**src/rtl/seg_scan_ctrl.sv**
```systemverilog
// 4-digit common-anode 7-segment scanner with per-slot blanking guard, PWM brightness
// and once-per-frame shadow latching. Optional: `define SEG_LZ_SUPPRESS_EN for leading-zero suppression.
module seg_scan_ctrl #(
    parameter int unsigned GUARD_CYCLES = 64,
    parameter int unsigned GW           = 8
) (
    input  logic        clk,
    input  logic        clr,
    input  logic        segclk,
    input  logic [15:0] value,
    input  logic [3:0]  dp,
    input  logic [2:0]  bright,
    output logic [3:0]  an,
    output logic [6:0]  seg,
    output logic        dp_n
);

    typedef enum logic {
        ST_BLANK = 1'b0,
        ST_ON    = 1'b1
    } state_e;

    state_e        state_q;
    logic [1:0]    digit_q;
    logic [GW-1:0] guard_q;
    logic [2:0]    pwm_q;
    logic          segclk_q;
    logic [15:0]   sh_value_q;
    logic [3:0]    sh_dp_q;
    logic [2:0]    sh_bright_q;
    logic [3:0]    an_q,   an_d;
    logic [6:0]    seg_q,  seg_d;
    logic          dp_n_q, dp_n_d;

    logic          tick;
    logic          guard_done;
    logic [3:0]    nibble;
    logic          suppress;

    function automatic logic [6:0] hex7(input logic [3:0] n);
        case (n)
            4'h0: hex7 = 7'b1000000;
            4'h1: hex7 = 7'b1111001;
            4'h2: hex7 = 7'b0100100;
            4'h3: hex7 = 7'b0110000;
            4'h4: hex7 = 7'b0011001;
            4'h5: hex7 = 7'b0010010;
            4'h6: hex7 = 7'b0000010;
            4'h7: hex7 = 7'b1111000;
            4'h8: hex7 = 7'b0000000;
            4'h9: hex7 = 7'b0010000;
            4'hA: hex7 = 7'b0001000;
            4'hB: hex7 = 7'b0000011;
            4'hC: hex7 = 7'b1000110;
            4'hD: hex7 = 7'b0100001;
            4'hE: hex7 = 7'b0000110;
            default: hex7 = 7'b0001110;
        endcase
    endfunction

    assign tick       = segclk & ~segclk_q;
    assign guard_done = (guard_q == GW'(GUARD_CYCLES - 1));
    assign nibble     = sh_value_q[{digit_q, 2'b00} +: 4];

`ifdef SEG_LZ_SUPPRESS_EN
    // A digit is a leading zero when it and every digit to its left are zero.
    always_comb begin
        suppress = 1'b0;
        case (digit_q)
            2'd3:    suppress = (sh_value_q[15:12] == 4'h0);
            2'd2:    suppress = (sh_value_q[15:8]  == 8'h00);
            2'd1:    suppress = (sh_value_q[15:4]  == 12'h000);
            default: suppress = 1'b0;
        endcase
    end
`else
    assign suppress = 1'b0;
`endif

    // NOTE: every signal written in always_comb gets a default first so no latch is inferred.
    always_comb begin
        an_d   = 4'b1111;
        seg_d  = 7'b1111111;
        dp_n_d = 1'b1;
        if (state_q == ST_ON && !suppress) begin
            seg_d  = hex7(nibble);
            dp_n_d = ~sh_dp_q[digit_q];
            if (pwm_q <= sh_bright_q) begin
                an_d = ~(4'b0001 << digit_q);
            end
        end
    end

    // NOTE: sequential state uses non-blocking assignments only, so all registers update together.
    always_ff @(posedge clk) begin
        if (clr) begin
            state_q     <= ST_BLANK;
            digit_q     <= 2'd0;
            guard_q     <= '0;
            pwm_q       <= 3'd0;
            segclk_q    <= 1'b1;
            sh_value_q  <= 16'h0000;
            sh_dp_q     <= 4'h0;
            sh_bright_q <= 3'd0;
            an_q        <= 4'b1111;
            seg_q       <= 7'b1111111;
            dp_n_q      <= 1'b1;
        end else begin
            segclk_q <= segclk;
            pwm_q    <= pwm_q + 3'd1;
            an_q     <= an_d;
            seg_q    <= seg_d;
            dp_n_q   <= dp_n_d;
            if (tick) begin
                digit_q <= digit_q + 2'd1;
                state_q <= ST_BLANK;
                guard_q <= '0;
                // Frame boundary: inputs become visible only from the next digit 0.
                if (digit_q == 2'd3) begin
                    sh_value_q  <= value;
                    sh_dp_q     <= dp;
                    sh_bright_q <= bright;
                end
            end else if (state_q == ST_BLANK) begin
                guard_q <= guard_q + GW'(1);
                if (guard_done) begin
                    state_q <= ST_ON;
                end
            end
        end
    end

    assign an   = an_q;
    assign seg  = seg_q;
    assign dp_n = dp_n_q;

endmodule
```
**config.mk**
```make
export PLATFORM = ihp-sg13g2
export DESIGN_NAME = seg_scan_ctrl
export DESIGN_NICKNAME = d
export VERILOG_FILES = /design/src/rtl/seg_scan_ctrl.sv
export SDC_FILE = /design/constraint.sdc
export NUM_CORES = 1
export LEC_CHECK = 0
export ABC_AREA = 1
export BUFFER_PORTS_ARGS = -buffer_cell sg13g2_buf_2
export CAP_MARGIN = 20
export CORE_ASPECT_RATIO = 0.7
export CORE_MARGIN = 22
export CORE_UTILIZATION = 51
export CTS_CLUSTER_DIAMETER = 100
export DETAILED_ROUTE_END_ITERATION = 16
export PLACE_DENSITY = 0.74
export SYNTH_ARGS = -nofsm -noshare
export SYNTH_HDL_FRONTEND = slang
export SYNTH_SLANG_ARGS = --single-unit
export TNS_END_PERCENT = 10
```
**constraint.sdc**
```tcl
create_clock -name clk -period 2.2 [get_ports clk]
set_input_delay 0.11 -clock clk [delete_from_list [all_inputs] [get_ports clk]]
set_output_delay 0.11 -clock clk [all_outputs]
set_load 0.02 [all_outputs]
```
==> results.toml, run 1 <==
[timing]
fmax_mhz = 777
finalCriticalPeriod_ns = 1.29
fanout_violations = 0
relSlewSlack = 0.858
hold_viol_final = 0
rsz0062_at_grt = "no"
period_share = 0.585
report.final.slew_viol_count = 0
setup_violations = 0
fin_skew_ns = 0.00438
tns_ns = 0
tightest_slew_ns = 0.356

[pwr]
p_leak_nw = 211
swShare = 0.146
p_per_area_nw_per_um2 = 308
clock_power_share = 0.219
intPower_mw = 1.38
power_frac_comb = 0.034
p_switching_mw = 0.236
sequentialPowerShare = 0.747
peakVddDrop_v = 0.00242

[grt]
grt_overflow_total = 0
grt_max_degree = 9
grt_usage = 0.0579
grt_pass1_wl_um = 11900
antenna_found_initial = 0
grt_pass1_vias = 2042

[cts]
clock_latency_ns = 0.24
h-tree-depth = 3
tritoncts = "done"
clk_pin_slew_ns = 0.05
cts_buffers = 9
cts_resized = 0
cts_num_sinks = 50
hold_buffers = 0
max-clock-path-buffers = 2
root_buffer = "buf_4"
cts_setup_buffers = 0

[logic_synthesis]
yosysUniqueCellTypes = 24
ys_seq_area_frac = 0.555
netlist_instances = 293
avgSynthCellArea_um2 = 15.1
ys_seq_elements = 50
yosys_warnings = 1
synth.top_cell.area_share = 0.555
yosys-top-cells-area = "dfrbpq_1, nand2_1, a21oi_1"
synth_top_area_cell = "dfrbpq_1"
synth_area_um2 = 4410

[place]
dpl.hpwl_um = 6140
placedCellCount = 383
globalplace.congestion = 0.488
numPortBuffers = 37

[die]
die-area_um2 = 18900
start_util = 0.527
core_um2 = 8380
die_w_um = 155
rows = 20
die_h_um = 122
num_tap_cells = 0
pin_count = 38

[worst_setup_path]
startpoint_type = "flip-flop"
worst-path-max-fanout = 7
cp-end-kind = "flip-flop"
critPathRequiredTime_ns = 2.32
worstPathArrival_ns = 1.41
crit_type = "flip-flop to flip-flop"

[finish]
drive_gt1_frac = 0.136
final_nets = 420
insertedDiodeCount = 0
area_growth_pct = 18.9
final_cells = 398
num-fill-cells = 466

[route]
routed_via_density = 5.04
drc_errors = 0
avgRoutedWirePerCell_um = 19.0
dr.pass1.iters = 4
drt-initial-drc-count = 83
wl_um = 7570
ant_nets = 0
vias = 2007

[job]
cap_viol_max_count = 0

[status]
status = "finished clean"

[min_path]
hold_class = "input port to flip-flop"
[routing by layer]
metal | track usage | wire, µm | part of all wire
Metal2 | 0.148 | 4070 | 0.54
Metal3 | 0.0913 | 3460 | 0.46
Metal4 | 0 | 34 | 0.0045
Metal5 | 0 | 0 | 0
[cells in the mapped netlist, drive strengths merged]
master  instances
nand2          54
dfrbpq         50
inv            41
nor2           41
a21oi          31
o21ai          30
nor3           13
nand3          10
buf             8
nor2b           4
a22oi           3
a21o            2
nand2b          2
nand3b          1
nand4           1
tiehi           1
xnor2           1
[cells in the final DEF (no fill, tap or decap)]
master,count
a21o_1,2
a21oi_1,31
a22oi_1,3
buf_1,12
buf_2,37
buf_4,9
dfrbpq_1,50
inv_1,44
inv_2,3
nand2_1,53
nand2_2,1
nand2b_1,2
nand3_1,10
nand3b_1,1
nand4_1,1
nor2_1,38
nor2_2,3
nor2b_1,3
nor2b_2,1
nor3_1,13
o21ai_1,30
tiehi,50
xnor2_1,1
[stage by stage]
| step | setup slack [ns] | area [µm²] | utilization | hold slack [ns] | power, mW |
|---|---|---|---|---|---|
| 6_report | 0.913 | 5250 | 0.626 | 0.0294 | 1.62 |
| 5_1_grt | 0.791 | 5250 | 0.626 | 0.00883 | 1.67 |
| 4_1_cts | 0.948 | 5250 | 0.626 | 0.0212 | 1.63 |
| 3_5_place_dp | 0.967 | 5080 | 0.606 | 0.278 | 1.28 |
| 3_3_place_gp | 0.982 | 5080 | 0.606 | 0.274 | 1.28 |
| 2_1_floorplan | 1.26 | 4770 | - | 0.163 | 1.26 |
[worst max-delay path, cell delays in order, from the launching register on]
cell	delay, ns
dfrbpq_1	0.25
buf_1	0.18
nor2_2	0.12
nand2_1	0.06
nand2_1	0.05
nor2_1	0.13
nand2_1	0.14
nand2_1	0.08
nand3_1	0.10
nand2_1	0.06
[power groups by stage]
stage                     clock network (mW)  logic, mW  registers, mW
after floorplan                            0     0.0327           1.22
after global placement                     0     0.0527           1.22
after detailed placement                   0     0.0531           1.22
after CTS                              0.366     0.0535           1.21
after global routing                   0.400     0.0625           1.21
final                                  0.355     0.0549           1.21
[cell families (layout without fill, tap and decap cells)]
logic type                after synthesis  after routing  share of synthesized area
and+or+nand+nor                       126            126                      0.225
AOI/OAI and AO/OA                      66             66                      0.138
DFF                                    50             50                      0.555
buffers and inverters                  49            105                     0.0765
other                                   1             50                    0.00164
xor gates and xnor gates                1              1                    0.00329
[sequential cells by signal, summed over array words and instances (netlist names)]
| register | count |
|---|---|
| an | 4 |
| digit_q | 2 |
| dp_n | 1 |
| guard_q | 8 |
| pwm_q | 3 |
| seg | 7 |
| segclk_q | 1 |
| sh_bright_q | 3 |
| sh_dp_q | 4 |
| sh_value_q | 16 |
| state_q | 1 |
[worst paths after layout]
| kind | from | end | slack [ns] | cells after the start |
|---|---|---|---|---|
| max reg2reg | digit_q[1]$_SDFFE_PP0P_ | seg[0]$_SDFF_PP1_ | 0.91 | 9 |
| min reg2reg | sh_bright_q[0]$_SDFFE_PP0P_ | sh_bright_q[0]$_SDFFE_PP0P_ | 0.30 | 2 |
| max | digit_q[1]$_SDFFE_PP0P_ | seg[0]$_SDFF_PP1_ | 0.91 | 9 |
| min | dp[0] | sh_dp_q[0]$_SDFFE_PP0P_ | 0.03 | 3 |
[area by class of cell]
cell class,count,area [µm²],share of cell area
flip-flops and latches,50,2450,0.467
tie cells,50,363,0.0692
clock buffers,9,131,0.0249
clock inverters,6,32.7,0.00622
multi-input cells,193,1620,0.309
repair buffers,49,423,0.0806
inverters,41,229,0.0436
No activity file was read; power rests on OpenSTA's default activity.
==> run 2, diff against run 1 <==
Clock period 2.2 ns to 1.2 ns, I/O delays scaled along.
==> run 2 against run 1 <==
  * Sequential power rose by 83%
  * Power rose by 85%
  * Largest cell class unchanged
  * Sequential share of layout area fell by 2.4 points
  * Critical path depth fell by 1
  * Routed wire length rose by 1.3%
  * Worst hold slack got worse by 0.0094 ns
  * Global-route usage rose by 0.15 points
  * Non-clock buffer count rose by 20
  * Setup slack got worse by 0.86 ns
  * Cell count rose by 5.0%
  * Highest routed layer unchanged
  * Via count rose by 4.1%
==> results.toml, run 2 (synthesis results as in run 1) <==
[status]
status = "finished clean"

[pwr]
p_leak_nw = 199
peakVddDrop_v = 0.00572
p_per_area_nw_per_um2 = 541

[worst_setup_path]
cp-startpoint = "digit_q[0]$_SDFFE_PP0P_"
worstPathArrival_ns = 1.27
path_cells = "buf_4 > nand2_1 > o21ai_1 > nand2b_1 > nand2_1 > nor2_1 > nor2_1 > nand2_1"
r2r_cells = 8
worst_path_most_repeated_cell = "nand2_1"
crit_type = "flip-flop to flip-flop"
critPathRequiredTime_ns = 1.32
worst-path-max-fanout = 8
rr_endpoint = "seg[6]$_SDFF_PP1_"
startpoint_type = "flip-flop"
endpoint = "seg[6]$_SDFF_PP1_"
cp_slowest_cell = "dfrbpq_1"
reg2reg_slack_ns = 0.06
cp-end-kind = "flip-flop"
max_stage_delay_ns = 0.21
reg2reg_from = "digit_q[0]$_SDFFE_PP0P_"

[min_path]
hold_class = "input port to flip-flop"

[finish]
num-fill-cells = 449
seqCellArea_um2 = 2450
drive_gt1_frac = 0.151
insertedDiodeCount = 0
final_nets = 440
final_cell_mix = "nand2_1, tiehi, dfrbpq_1, inv_1, buf_2"
top_register = "sh_value_q"
area_growth_pct = 25.3
largest_register_ffs = 16
multiInputGateArea_um2 = 1630

[grt]
grt_pass1_vias = 2122
grt_max_degree = 9
antenna_found_initial = 0
grt_usage = 0.0593
grt_pass1_wl_um = 12100
grt_overflow_total = 0

[timing]
tightest_slew_ns = 0.188
hold_viol_final = 0
fmax_mhz = 874
report.final.slew_viol_count = 0
relSlewSlack = 0.925
tns_ns = 0
timing.final.ws_setup_ns = 0.0553
period_share = 0.954
rsz0062_at_grt = "no"
finalCriticalPeriod_ns = 1.14
fanout_violations = 0
setup_violations = 0
fin_skew_ns = 0.00659

[route]
dr.pass1.iters = 4
ant_nets = 0
drt-initial-drc-count = 88
vias = 2090
drc_errors = 0
dr_wl_metal4_um = 108
routed_via_density = 5.00
wl_um = 7670
avgRoutedWirePerCell_um = 18.3
drt-metal2-wl_um = 3900
metal3_length_um = 3660

[cts]
clock_latency_ns = 0.24
max-clock-path-buffers = 2
clk_pin_slew_ns = 0.05
tritoncts = "done"
cts_buffers = 9
h-tree-depth = 3
root_buffer = "buf_4"
cts_num_sinks = 50

[die]
num_tap_cells = 0
start_util = 0.527
die_h_um = 122
rows = 20
die-area_um2 = 18900
pin_count = 38
core_um2 = 8380
die_w_um = 155

[place]
numPortBuffers = 37
dpl.hpwl_um = 6000
globalplace.congestion = 0.483
pre_cts_slack_ns = 0.0601

[job]
cap_viol_max_count = 0
run 2: cell count changes in the layout (fill, tap and decap cells not counted), sizes merged:
cell / previous run / this run
buf: 58 / 66
dlygate4sd3: 0 / 12
run 2: what timing repair did:
action,CTS,global route
setup buffers,0,2
gates resized for setup,0,8
hold buffers,10,2
hold endpoints to repair,10,2
endpoints found under the setup margin,0,20
run 2: critical path: cells and delay by family (launching register included):
family | cells | cell delay, ns
AO/OA/AOI/OAI | 1 | 0.18
buffers and inverters | 1 | 0.13
flip-flops | 1 | 0.21
AND/OR/NAND/NOR | 6 | 0.51
run 2: layout make-up:
type / count / share of cell area
Tie cell: 50 / 0.0656
Inverter: 41 / 0.0413
Timing Repair Buffer: 69 / 0.125
Clock buffer: 9 / 0.0236
Multi-Input combinational cell: 193 / 0.296
Clock inverter: 6 / 0.00591
Sequential cell: 50 / 0.443
run 2: per-stage QoR:
stage	total power [mW]	hold slack [ns]	util	area, µm²	instances
after floorplan	2.30	0.113	-	4770	342
after global placement	2.34	0.225	0.612	5130	389
after detailed placement	2.34	0.230	0.612	5130	389
after CTS	3.01	0.00663	0.651	5460	414
after global routing	3.09	0.000892	0.660	5530	418
final	2.99	0.0200	0.660	5530	418
run 2: metal layers:
| metal | track usage | vias to the layer above | share of wire |
|---|---|---|---|
| Metal1 | - | 1173 | - |
| Metal4 | 0 | 0 | 0.014 |
| Metal3 | 0.101 | 26 | 0.48 |
| Metal2 | 0.142 | 891 | 0.51 |
| Metal5 | 0 | - | 0 |
run 2: worst min path at each step:
stage,from,endpoint,depth (start not counted)
after floorplan,clr,pwm_q[0]$_SDFF_PP0_,1
after global placement,value[3],sh_value_q[3]$_SDFFE_PP0P_,3
after detailed placement,dp[1],sh_dp_q[1]$_SDFFE_PP0P_,3
after CTS,value[15],sh_value_q[15]$_SDFFE_PP0P_,3
after global routing,value[10],sh_value_q[10]$_SDFFE_PP0P_,3
final,value[10],sh_value_q[10]$_SDFFE_PP0P_,3
run 2: power breakdown:
group | internal, mW | total [mW] | switching (mW)
clock | 0.291 | 0.650 | 0.359
sequential | 2.21 | 2.22 | 0.00953
combinational | 0.0593 | 0.127 | 0.0679
total | 2.56 | 2.99 | 0.436
